$ cat src/rtl/fc_index_sequencer.sv
// fc_index_sequencer: buffers one frame of active spike indices and replays them once per output channel to the FC PE.
//   clk, rstn                    clock, asynchronous active-low reset
//   idx_in, idx_wr, frame_last   index write port from the spike producer; in_ready gates acceptance
//   stall                        downstream backpressure, freezes issue
//   s_index_ram, s_index_valid   replayed index stream to the PE
//   addr_most                    frame index count minus 1, stable during replay
//   channel_cnt                  output channel being issued
//   busy, layer_done, overflow   status: replay/drain active, completion pulse, sticky dropped-write flag
`ifndef SYNAPSE_INDEX
`define SYNAPSE_INDEX 7:0
`endif
`ifndef CONV1_ADDR
`define CONV1_ADDR 6:0
`endif
`ifndef CHANNEL_WIDE
`define CHANNEL_WIDE 7:0
`endif

module fc_index_sequencer #(
  parameter int INPUT_CHANNEL_NUM  = 128,
  parameter int OUTPUT_CHANNEL_NUM = 256,
  parameter int PIPE_LAT           = 4
) (
  input  logic                 clk,
  input  logic                 rstn,
  input  logic [`SYNAPSE_INDEX] idx_in,
  input  logic                 idx_wr,
  input  logic                 frame_last,
  output logic                 in_ready,
  input  logic                 stall,
  output logic [`SYNAPSE_INDEX] s_index_ram,
  output logic                 s_index_valid,
  output logic [`CONV1_ADDR]    addr_most,
  output logic [`CHANNEL_WIDE]  channel_cnt,
  output logic                 busy,
  output logic                 layer_done,
  output logic                 overflow
);
  localparam int AW = $clog2(INPUT_CHANNEL_NUM);
  localparam int CW = AW + 1;
  localparam int HW = $clog2(OUTPUT_CHANNEL_NUM);
  localparam int DW = $clog2(PIPE_LAT + 1);
  typedef enum logic [2:0] {IDLE, LOAD, ISSUE, DRAIN, DONE} state_t;
  state_t state;
  logic [`SYNAPSE_INDEX] mem [INPUT_CHANNEL_NUM];
  logic [AW-1:0] wr_ptr, rd_ptr;
  logic [CW-1:0] count, fin;
  logic [DW-1:0] drain_cnt;
  logic loading, full, wr_ok, last_idx, last_ch;
  always_comb begin
    loading  = (state == IDLE) || (state == LOAD);
    full     = count == CW'(INPUT_CHANNEL_NUM);
    wr_ok    = loading && idx_wr && !full;
    // count including a write that coincides with frame_last
    fin      = count + CW'(wr_ok);
    last_idx = rd_ptr == addr_most;
    last_ch  = channel_cnt == HW'(OUTPUT_CHANNEL_NUM - 1);
  end
  always_ff @(posedge clk)
    if (wr_ok) mem[wr_ptr] <= idx_in;
  always_ff @(posedge clk or negedge rstn)
    if (!rstn) begin
      state         <= IDLE;
      wr_ptr        <= '0;
      rd_ptr        <= '0;
      count         <= '0;
      drain_cnt     <= '0;
      in_ready      <= 1'b1;
      s_index_ram   <= '0;
      s_index_valid <= 1'b0;
      addr_most     <= '0;
      channel_cnt   <= '0;
      busy          <= 1'b0;
      layer_done    <= 1'b0;
      overflow      <= 1'b0;
    end else begin
      layer_done <= 1'b0;
      case (state)
        IDLE, LOAD: begin
          if (wr_ok) begin
            wr_ptr <= wr_ptr + AW'(1);
            count  <= fin;
            state  <= LOAD;
          end
          if (idx_wr && full) overflow <= 1'b1;
          if (frame_last) begin
            in_ready <= 1'b0;
            if (fin == '0) begin
              layer_done <= 1'b1;
              state      <= DONE;
            end else begin
              addr_most   <= AW'(fin - CW'(1));
              rd_ptr      <= '0;
              channel_cnt <= '0;
              busy        <= 1'b1;
              state       <= ISSUE;
            end
          end
        end
        ISSUE: begin
          s_index_valid <= !stall;
          if (!stall) begin
            s_index_ram <= mem[rd_ptr];
            rd_ptr      <= last_idx ? '0 : rd_ptr + AW'(1);
            if (last_idx) channel_cnt <= last_ch ? '0 : channel_cnt + HW'(1);
            if (last_idx && last_ch) begin
              drain_cnt <= '0;
              state     <= DRAIN;
            end
          end
        end
        DRAIN: begin
          s_index_valid <= 1'b0;
          drain_cnt     <= drain_cnt + DW'(1);
          // the cycle holding the final valid is counted too, so done lands PIPE_LAT+1 after it
          if (drain_cnt == DW'(PIPE_LAT)) begin
            layer_done <= 1'b1;
            busy       <= 1'b0;
            state      <= DONE;
          end
        end
        default: begin
          count    <= '0;
          wr_ptr   <= '0;
          in_ready <= 1'b1;
          state    <= IDLE;
        end
      endcase
    end
endmodule

$ cat config.mk
export PLATFORM = asap7
export DESIGN_NAME = fc_index_sequencer
export DESIGN_NICKNAME = d
export VERILOG_FILES = /design/src/rtl/fc_index_sequencer.sv
export SDC_FILE = /design/constraint.sdc
export NUM_CORES = 1
export LEC_CHECK = 0
export CAP_MARGIN = 20
export CORE_ASPECT_RATIO = 1.75
export CORE_UTILIZATION = 54
export CORNER = WC
export CTS_BUF_LIST = BUFx4_ASAP7_75t_R
export CTS_CLUSTER_SIZE = 14
export DETAILED_ROUTE_END_ITERATION = 8
export DONT_BUFFER_PORTS = 1
export GPL_TIMING_DRIVEN = 0
export PLACE_DENSITY = 0.72
export SYNTH_ARGS = -nofsm -noshare
export SYNTH_HDL_FRONTEND = slang
export SYNTH_SLANG_ARGS = --single-unit
$ cat constraint.sdc
# times in ps, capacitances in fF
create_clock -name clk -period 670 [get_ports clk]
set_input_delay 100.5 -clock clk [delete_from_list [all_inputs] [get_ports clk]]
set_output_delay 100.5 -clock clk [all_outputs]
set_load 1 [all_outputs]
==> results.tsv, run 1 <==
metric	value	unit
drt_first_pass_iters	6	
cts.clk_slew.worst_paths	29	ps
drv_slew	0	
rows	181	
ant_nets	0	
grt_pass1_wl	39600	µm
fin_ws	-31.0	ps
syn_inst	5882	
root_buffer	BUFx4	
wl_per_cell	4.55	µm
fin_crit_sh	105	%
synth_fa_ha_area_share	0	%
routed_via_density	9.28	
clock_sinks	1080	
cts_buffers	172	
violations	setup timing	
max_slew_margin	36.1	%
ys_seq_area_share	42.9	%
cp_common_cell	BUFx3	
status	finished, violations left	
leakagePower	10500	nW
design_area	795	µm²
ios	41	
clk_path_buf_depth	3	
dp_hpwl	22100	µm
max_freq	1430	MHz
hp-class	in2reg	
cp_slowest_cell	BUFx2	
slowest_delay	96	ps
gp_congestion	0.754	
yosys.area_share.simple	23.5	%
syn_area	745	µm²
clock_skew	16.0	ps
finalSetupTns	-362	ps
syn_to_final_growth	6.62	%
drive_gt1_share	34.4	%
power.density	5350	mW/mm²
clock_latency	207	ps
maxCapViolations	0	
setup.worst_path.class	reg2reg	
synth_compound_area_share	24.6	%
grt.overflow.total	0	
fp.dieH	51.1	µm
peakVddDrop	2930	µV
timing.final.hold_violations	0	
coreArea	0.00137	mm²
finalPower	4.25	mW
num_vias	62500	
synth_xor_xnor_area_share	0.323	%
required	837	ps
synth_cell_types	45	
async_flop_share	5.19	%
multi_input_area	361	µm²
tightest_slew	205	ps
drt_iter0_markers	1890	
portBuffers	0	
avgSynthCellArea	0.127	µm²
synth_comb_area_leader	compound AO/OA/AOI/OAI gates	
ys_ff_latch	1080	
crit_path_end_kind	flop	
regArea	320	µm²
fin_crit	701	ps
synth_ff_type	DFFHQNx1	
nFillCells	7495	
place_inst	6390	
yosysWarnings	1	
worstPathArrival	868	ps
post_dp_cell_area	761	µm²
drc	0	
die_w	30.1	µm
die-area	0.00154	mm²
wl	30700	µm
start_util	54.4	%
setup-violations-final	36	
track_usage	23.1	%
crit_chain	BUFx6f, BUFx3, BUFx3, BUFx2, OA211x2, OR5x1, AO21x1, AND4x1, OA222x2	
pre_cts_ws	-64.8	ps
worstPathMaxFanout	10	
grt_max_degree	57	
critPathTopFamily	buffers and inverters	
grt_pass1_vias	51800	
layout.nets	6173	
crit_buf_inv	4	
layoutNonFillerInstCount	6734	
diodes	0	
cts_tree	built	
start_kind	flop	
htreeDepth	4	
[through the flow]
stage,utilization [%],hold WS (ps)
2_1_floorplan,-,57.7
3_3_place_gp,55.6,64.5
3_5_place_dp,55.6,67.5
4_1_cts,57.9,0.0223
5_1_grt,58.0,7.63
6_report,58.0,22.7
[state kept, by name, indices dropped and copies added, names as in the netlist]
register and cells:
mem 1024, channel_cnt 8, count 8, s_index_ram 8, addr_most 7, rd_ptr 7
wr_ptr 7, drain_cnt 3, state 3, busy 1, in_ready 1, layer_done 1
overflow 1, s_index_valid 1
[tightest hold or removal path, cell delays in order]
cell    delay [ps]
BUFx2           31
BUFx2           52
AND3x1          33
AO21x1          26
[power by group]
part	switching (mW)	total (mW)	leakage (nW)	internal, mW
logic	0.951	1.47	6910	0.510
registers	0.0524	1.65	3170	1.60
clock network	0.566	1.13	464	0.560
[cell usage after synthesis (2+ instances only)]
cell type	number	share of area, %
NAND2x1	1237	15
DFFHQNx1	1024	40
OA21x2	687	9.4
AO21x1	544	6.4
INVx1	536	3.1
OA211x2	473	7.4
AND3x1	422	5.0
BUFx2	418	4.1
BUFx3	73	0.86
OR5x1	70	1.1
DFFASRHQNx1	56	2.8
OR3x1	46	0.54
OR4x1	43	0.59
AND2x2	40	0.47
NOR2x1	28	0.33
NAND2x2	23	0.45
AO33x2	17	0.33
BUFx6f	17	0.33
AO32x1	13	0.20
BUFx4f	13	0.20
OAI21x1	13	0.20
AND4x1	11	0.15
OR2x2	10	0.12
XNOR2x2	8	0.17
AOI21x1	7	0.11
XOR2x2	7	0.15
AO221x1	6	0.12
AO22x1	5	0.088
OA33x2	5	0.098
AND2x4	4	0.078
OAI22x1	4	0.078
OA222x2	3	0.070
AND3x2	2	0.027
AND5x1	2	0.031
BUFx12f	2	0.070
INVx2	2	0.016
INVx3	2	0.020
NAND3x1	2	0.043
[path summary, 6_finish.rpt]
kind | from | endpoint | slack (ps) | depth (start not counted)
worst max-delay path | rd_ptr[0] | s_index_ram[7] | -31 | 9
worst min register to register | drain_cnt[2] | drain_cnt[2] | 92 | 1
min in group asynchronous | rstn | count[2] | 29 | 6
max in group asynchronous | rstn | in_ready | 547 | 6
worst max register to register | rd_ptr[0] | s_index_ram[7] | -31 | 9
worst min-delay path | idx_in[3] | mem[51][3] | 23 | 4
[metal layers]
layer | share of wire, % | routed length, µm | vias up | GRT usage (%)
M6 | 0.34 | 105 | 16 | 0.157
M4 | 16 | 4910 | 1811 | 10.3
M5 | 12 | 3760 | 128 | 17.0
M1 | - | - | 20400 | -
M2 | 24 | 7470 | 33100 | 39.5
M7 | 0.18 | 54 | - | 0.225
M3 | 47 | 14400 | 7063 | 47.0
[cells in the final DEF, fill, tap and decap left out, types with 46 or more instances in the layout]
cell / instances
OA21x2: 687
AND3x1: 422
NAND2x1: 1237
BUFx3: 93
OR3x1: 46
INVx1: 532
DFFHQNx1: 1024
OR5x1: 70
OA211x2: 473
BUFx4: 267
BUFx2: 438
DFFASRHQNx1: 56
TIEHIx1: 56
AO21x1: 544
[layout make-up]
type,instances,share of cell area (%)
clock inverter,29,0.235
tie,56,0.308
multi-input combinational,3738,45.4
clock buffer,266,3.42
inverter,540,2.99
tap,453,1.66
buffer,523,5.28
timing repair buffer,49,0.475
sequential,1080,40.2
[cells by family after synthesis]
kind of cell           after synthesis
other                                1
buffers and inverters             1063
AO/OA/AOI/OAI                     1780
XOR/XNOR                            15
flip-flops                        1080
AND/OR/NAND/NOR                   1943
[repair_timing]
action	in CTS	in global routing
endpoints found under the hold margin	145	18
pin swaps	0	2
setup buffers	1	16
hold buffers	29	3
endpoints found under the setup margin	51	80
Note: power is estimated with default switching activity, not from simulation.
==> inputs of run 2 (changes only) <==
Settings changed: MAX_ROUTING_LAYER set to M5, REMOVE_ABC_BUFFERS set to 1.
==> run 2 against run 1 <==
  * The flow still finishes with violations (setup timing)
  * Clock skew down 0.81 ps
  * Sequential power about the same
  * Power is 1.2% lower
  * Register-to-register slack worse by 12 ps
  * Final cell count shrank 1.3%
  * Setup slack lost 12 ps
  * Core utilization is 2.0 points higher
  * Worst hold slack gained 11 ps
  * Via count down 13%
  * Critical path depth rose by 6
  * Count of clock-buffer cells in the layout grew 3
  * Critical path type unchanged
  * Largest cell class unchanged
==> results.tsv, run 2 (same netlist as run 1, synthesis figures left out) <==
metric	value	unit
ios	41	
grt_setup_unrepaired	yes	
grt_pass1_wl	27400	µm
pwr-share-clk	26.0	%
clock_sinks	1080	
rr_endpoint	s_index_ram[0]	
worstPathMaxFanout	8	
violations	setup timing	
wl_per_cell	2.88	µm
fp.dieH	51.1	µm
r2r_setup_slack	-43	ps
crit-reg2reg-launch	rd_ptr[0]	
max_slew_margin	11.8	%
p_switching	1.30	mW
largest_register_ffs	1024	
top_layer	M5	
htreeDepth	4	
timing.final.hold_violations	0	
regMostFlops	mem	
place_inst	6102	
tightest_slew	282	ps
routed_via_density	8.21	
min-delay-start	idx_wr	
crit_chain	BUFx6f, BUFx12f, BUFx12f, BUFx12f, BUFx12f, BUFx12f, BUFx12f, BUFx12f, BUFx12f, OA211x2, OR5x1, AO21x2, OA21x2, OA211x2, OA222x2	
layout.cells.most_common	NAND2x1	
dr_wl_m3	10300	µm
portBuffers	0	
wl_m4	1940	µm
max_freq	1400	MHz
layout.nets	6091	
clk_path_buf_depth	3	
drt_first_pass_iters	6	
setup-violations-final	8	
die-area	0.00154	mm²
worstPathArrival	899	ps
combPwrFrac	34.8	%
finalSetupTns	-189	ps
p_int	2.89	mW
drv_slew	0	
clock_skew	15.2	ps
fin_ws	-43.3	ps
power.density	5110	mW/mm²
holdWs	33.5	ps
start_kind	flop	
track_usage	18.6	%
slowest_delay	109	ps
die_w	30.1	µm
fin_crit_sh	106	%
dp_hpwl	11600	µm
drive_gt1_share	33.9	%
setup.worst_path.class	reg2reg	
drc	0	
syn_to_final_growth	10.3	%
grt_max_degree	129	
cp_common_cell	BUFx12f	
final_cell_mix	1,213 x NAND2x1, 1,024 x DFFHQNx1, 687 x OA21x2	
drt_iter0_markers	1390	
hp-class	in2reg	
crit_path_end_kind	flop	
required	855	ps
ant_nets	0	
wl	19200	µm
pre_cts_ws	-354	ps
start_util	54.4	%
cts_buffers	171	
layoutNonFillerInstCount	6648	
cts.clk_slew.worst_paths	30	ps
pwr-share-seq	39.3	%
grt_pass1_vias	47200	
leakagePower	11600	nW
swShare	31.0	%
cp-endpoint	s_index_ram[0]	
num_vias	54600	
rows	181	
r2r_cells	15	
peakVddDrop	1980	µV
clock_latency	194	ps
diodes	0	
cp_slowest_cell	DFFASRHQNx1	
grt.overflow.total	0	
cts_tree	built	
root_buffer	BUFx4	
gp_congestion	0.674	
fin_crit	713	ps
crit_start	rd_ptr[0]	
coreArea	0.00137	mm²
drt-m2-wl	6200	µm
status	finished, violations left	
maxCapViolations	0	
run 2: what timing repair did:
| action | in CTS | in global routing |
|---|---|---|
| endpoints found under the setup margin | 893 | 170 |
| setup buffers | 36 | 148 |
| hold buffers | 35 | 19 |
| pin swaps | 21 | 71 |
| endpoints found under the hold margin | 1057 | 137 |
| cloned | 13 | 12 |
run 2: worst min-delay path by stage:
stage                     endpoint  slack, ps  cells past startpoint
finish                    count[1]         33                      5
global route           mem[100][5]          5                      3
CTS                 s_index_ram[3]        0.8                      4
detailed placement        in_ready         72                      0
global placement          in_ready         71                      0
floorplan                 in_ready         58                      0
run 2: cell type report:
cell class              count  area, µm²
flip-flops and latches   1080        320
fillers                  6744        548
inverters                 540       24.1
multi-input cells        3741        363
tie cells                  56       2.45
repair inverters            3      0.350
well taps                 453       13.2
clock buffers             269       27.5
repair buffers            485       69.9
clock inverters            21       1.24
run 2: worst max-delay path: cells and delay by family, from the launching register on:
family / cells / cell delay, ps
simple gates: 1 / 80
compound gates: 5 / 239
flops: 1 / 109
buf+inv: 9 / 261
run 2: through the flow:
step	power [mW]	cell area [µm²]	utilization, %
after floorplan	2.49	706	-
after global placement	2.52	720	52.5
after detailed placement	2.88	757	55.3
after CTS	4.05	799	58.3
after global routing	4.29	822	60.0
final	4.20	822	60.0
run 2: layer usage:
layer	track usage, %	vias up
M7	-	-
M6	-	0
M5	3.67	0
M4	2.39	397
M3	32.7	3568
M2	29.9	30400
M1	-	20200
run 2: power by group through the flow:
stage | clock network [mW] | logic (mW) | registers [mW]
2_1_floorplan | 0 | 0.732 | 1.76
3_3_place_gp | 0 | 0.766 | 1.76
3_5_place_dp | 0 | 1.17 | 1.71
4_1_cts | 1.09 | 1.31 | 1.65
5_1_grt | 1.14 | 1.49 | 1.65
6_report | 1.09 | 1.46 | 1.65
==> inputs of run 3 (changes only) <==
Settings changed: CORE_ASPECT_RATIO 1.75 to 0.9.
==> run 3 against run 2 <==
  * The run ends with slew limit, setup timing unresolved
  * Largest power group unchanged
  * Worst hold slack got worse by 12 ps
  * Clock power barely moved
  * Maximum frequency is 1.0% lower
  * Sequential power about the same
  * Die area shrank 0.36%
  * Core utilization decreased by 0.63 points
  * Critical path depth is 9 lower
  * Design area is 0.86% lower
  * Combinational power is 6% lower
==> results.tsv, run 3 (same netlist as run 1, synthesis figures left out) <==
metric	value	unit
regMostFlops	mem	
rows	130	
layoutNonFillerInstCount	6457	
combPwrFrac	33.2	%
grt_pass1_wl	26500	µm
track_usage	17.7	%
start_kind	flop	
post-route-util	59.4	%
tightest_slew	366	ps
pwr-share-seq	39.8	%
start_util	54.3	%
wl_m4	2600	µm
cts_buffers	185	
crit_path_end_kind	flop	
grt_pass1_vias	46000	
fin_crit	721	ps
pre_cts_ws	-198	ps
hp-class	in2reg	
fin_crit_sh	108	%
final_cell_mix	1,187 x NAND2x1, 1,024 x DFFHQNx1, 687 x OA21x2	
p_int	2.86	mW
swShare	30.8	%
whs_path_depth	4	
root_buffer	BUFx4	
portBuffers	0	
num_vias	54400	
worstPathArrival	886	ps
r2r_cells	6	
routed_via_density	8.42	
status	finished, violations left	
maxCapViolations	0	
holdWs	21.9	ps
leakagePower	11500	nW
place_inst	5970	
required	836	ps
die_w	41.2	µm
syn_to_final_growth	9.34	%
coreArea	0.00137	mm²
timing.final.hold_violations	0	
grt_setup_unrepaired	yes	
grt_max_degree	129	
power.density	5090	mW/mm²
clock_sinks	1080	
drive_gt1_share	33.6	%
peakVddDrop	1890	µV
htreeDepth	4	
drt_first_pass_iters	4	
dp_hpwl	10800	µm
dr_wl_m3	8280	µm
drc	0	
worstPathMaxFanout	45	
ant_nets	0	
wl_per_cell	2.82	µm
crit-reg2reg-launch	count[3]	
regArea	320	µm²
max_freq	1390	MHz
drt-m2-wl	6980	µm
setup.worst_path.class	reg2reg	
drt_iter0_markers	1328	
die-area	0.00153	mm²
pwr-share-clk	27.0	%
fp.dieH	37.2	µm
grt.overflow.total	0	
clock_latency	201	ps
largest_register_ffs	1024	
p_switching	1.28	mW
max_slew_margin	-14.3	%
drv_slew	75	
wl	18200	µm
diodes	0	
crit_start	count[3]	
multi_input_area	365	µm²
setup-violations-final	43	
clk_path_buf_depth	3	
cts_tree	built	
ios	41	
layout.cells.most_common	NAND2x1	
finalSetupTns	-1487	ps
fin_ws	-50.7	ps
min-delay-start	idx_in[5]	
clock_skew	19.5	ps
gp_congestion	0.621	
nFillCells	6681	
cts.clk_slew.worst_paths	27	ps
layout.nets	6032	
violations	slew limit, setup timing	
[run 3: cell types whose count changed in the layout (fill, tap and decap cells not counted), moves of 4 or more]
| cell | previous run | this run |
|---|---|---|
| BUFx3 | 10 | 22 |
| INVx2 | 20 | 16 |
| NAND2x2 | 47 | 73 |
| NAND2x1 | 1213 | 1187 |
| BUFx2 | 199 | 105 |
| BUFx4 | 273 | 287 |
| BUFx6f | 158 | 178 |
| BUFx10 | 7 | 3 |
| BUFx16f | 15 | 10 |
| AND2x4 | 12 | 7 |
[run 3: final cells by class]
class / instances / share of cell area (%)
Clock buffer: 281 / 3.52
Clock inverter: 18 / 0.136
Inverter: 540 / 2.96
Multi-Input combinational cell: 3739 / 44.7
Sequential cell: 1080 / 39.2
Tap cell: 326 / 1.17
Tie cell: 56 / 0.301
Timing Repair Buffer: 415 / 7.92
Timing Repair inverter: 2 / 0.0286
[run 3: power groups by stage]
stage               Combinational, mW  Clock (mW)  Sequential [mW]
floorplan                       0.732           0             1.76
global placement                0.755           0             1.76
detailed placement               1.16           0             1.71
CTS                              1.31        1.12             1.65
global route                     1.41        1.18             1.65
finish                           1.37        1.12             1.65
[run 3: path summary, 6_finish.rpt]
path | slack [ps] | end
max | -51 | mem[10][0]
min | 22 | mem[9][5]
max reg2reg | -51 | mem[10][0]
min reg2reg | 88 | drain_cnt[2]
max in group asynchronous | 552 | in_ready
min in group asynchronous | 40 | addr_most[6]
[run 3: timing repair]
item	4_1_cts	5_1_grt
endpoints found under the hold margin	1112	214
setup endpoints to repair	912	353
setup buffers	79	41
hold buffers	25	23
cloned	11	9
pin swaps	58	43
[run 3: metal layers]
| metal | global-route usage [%] | part of all wire, % | vias up |
|---|---|---|---|
| M1 | - | - | 20100 |
| M2 | 34.4 | 38 | 30000 |
| M3 | 25.6 | 45 | 3984 |
| M4 | 4.45 | 14 | 333 |
| M5 | 2.32 | 2.0 | 0 |
| M6 | - | 0 | 0 |
| M7 | - | 0 | - |
[run 3: critical path: stages (launching register included)]
cell and delay [ps]:
DFFASRHQNx1 109, AND4x2 66, AND3x2 59, NOR2x2 64, AND2x4 87, NAND2x2 146
OA21x2 63
[run 3: through the flow]
step	instance area, µm²	power (mW)
floorplan	706	2.49
detailed placement	752	2.87
global placement	716	2.51
CTS	802	4.08
finish	815	4.15
global route	815	4.25
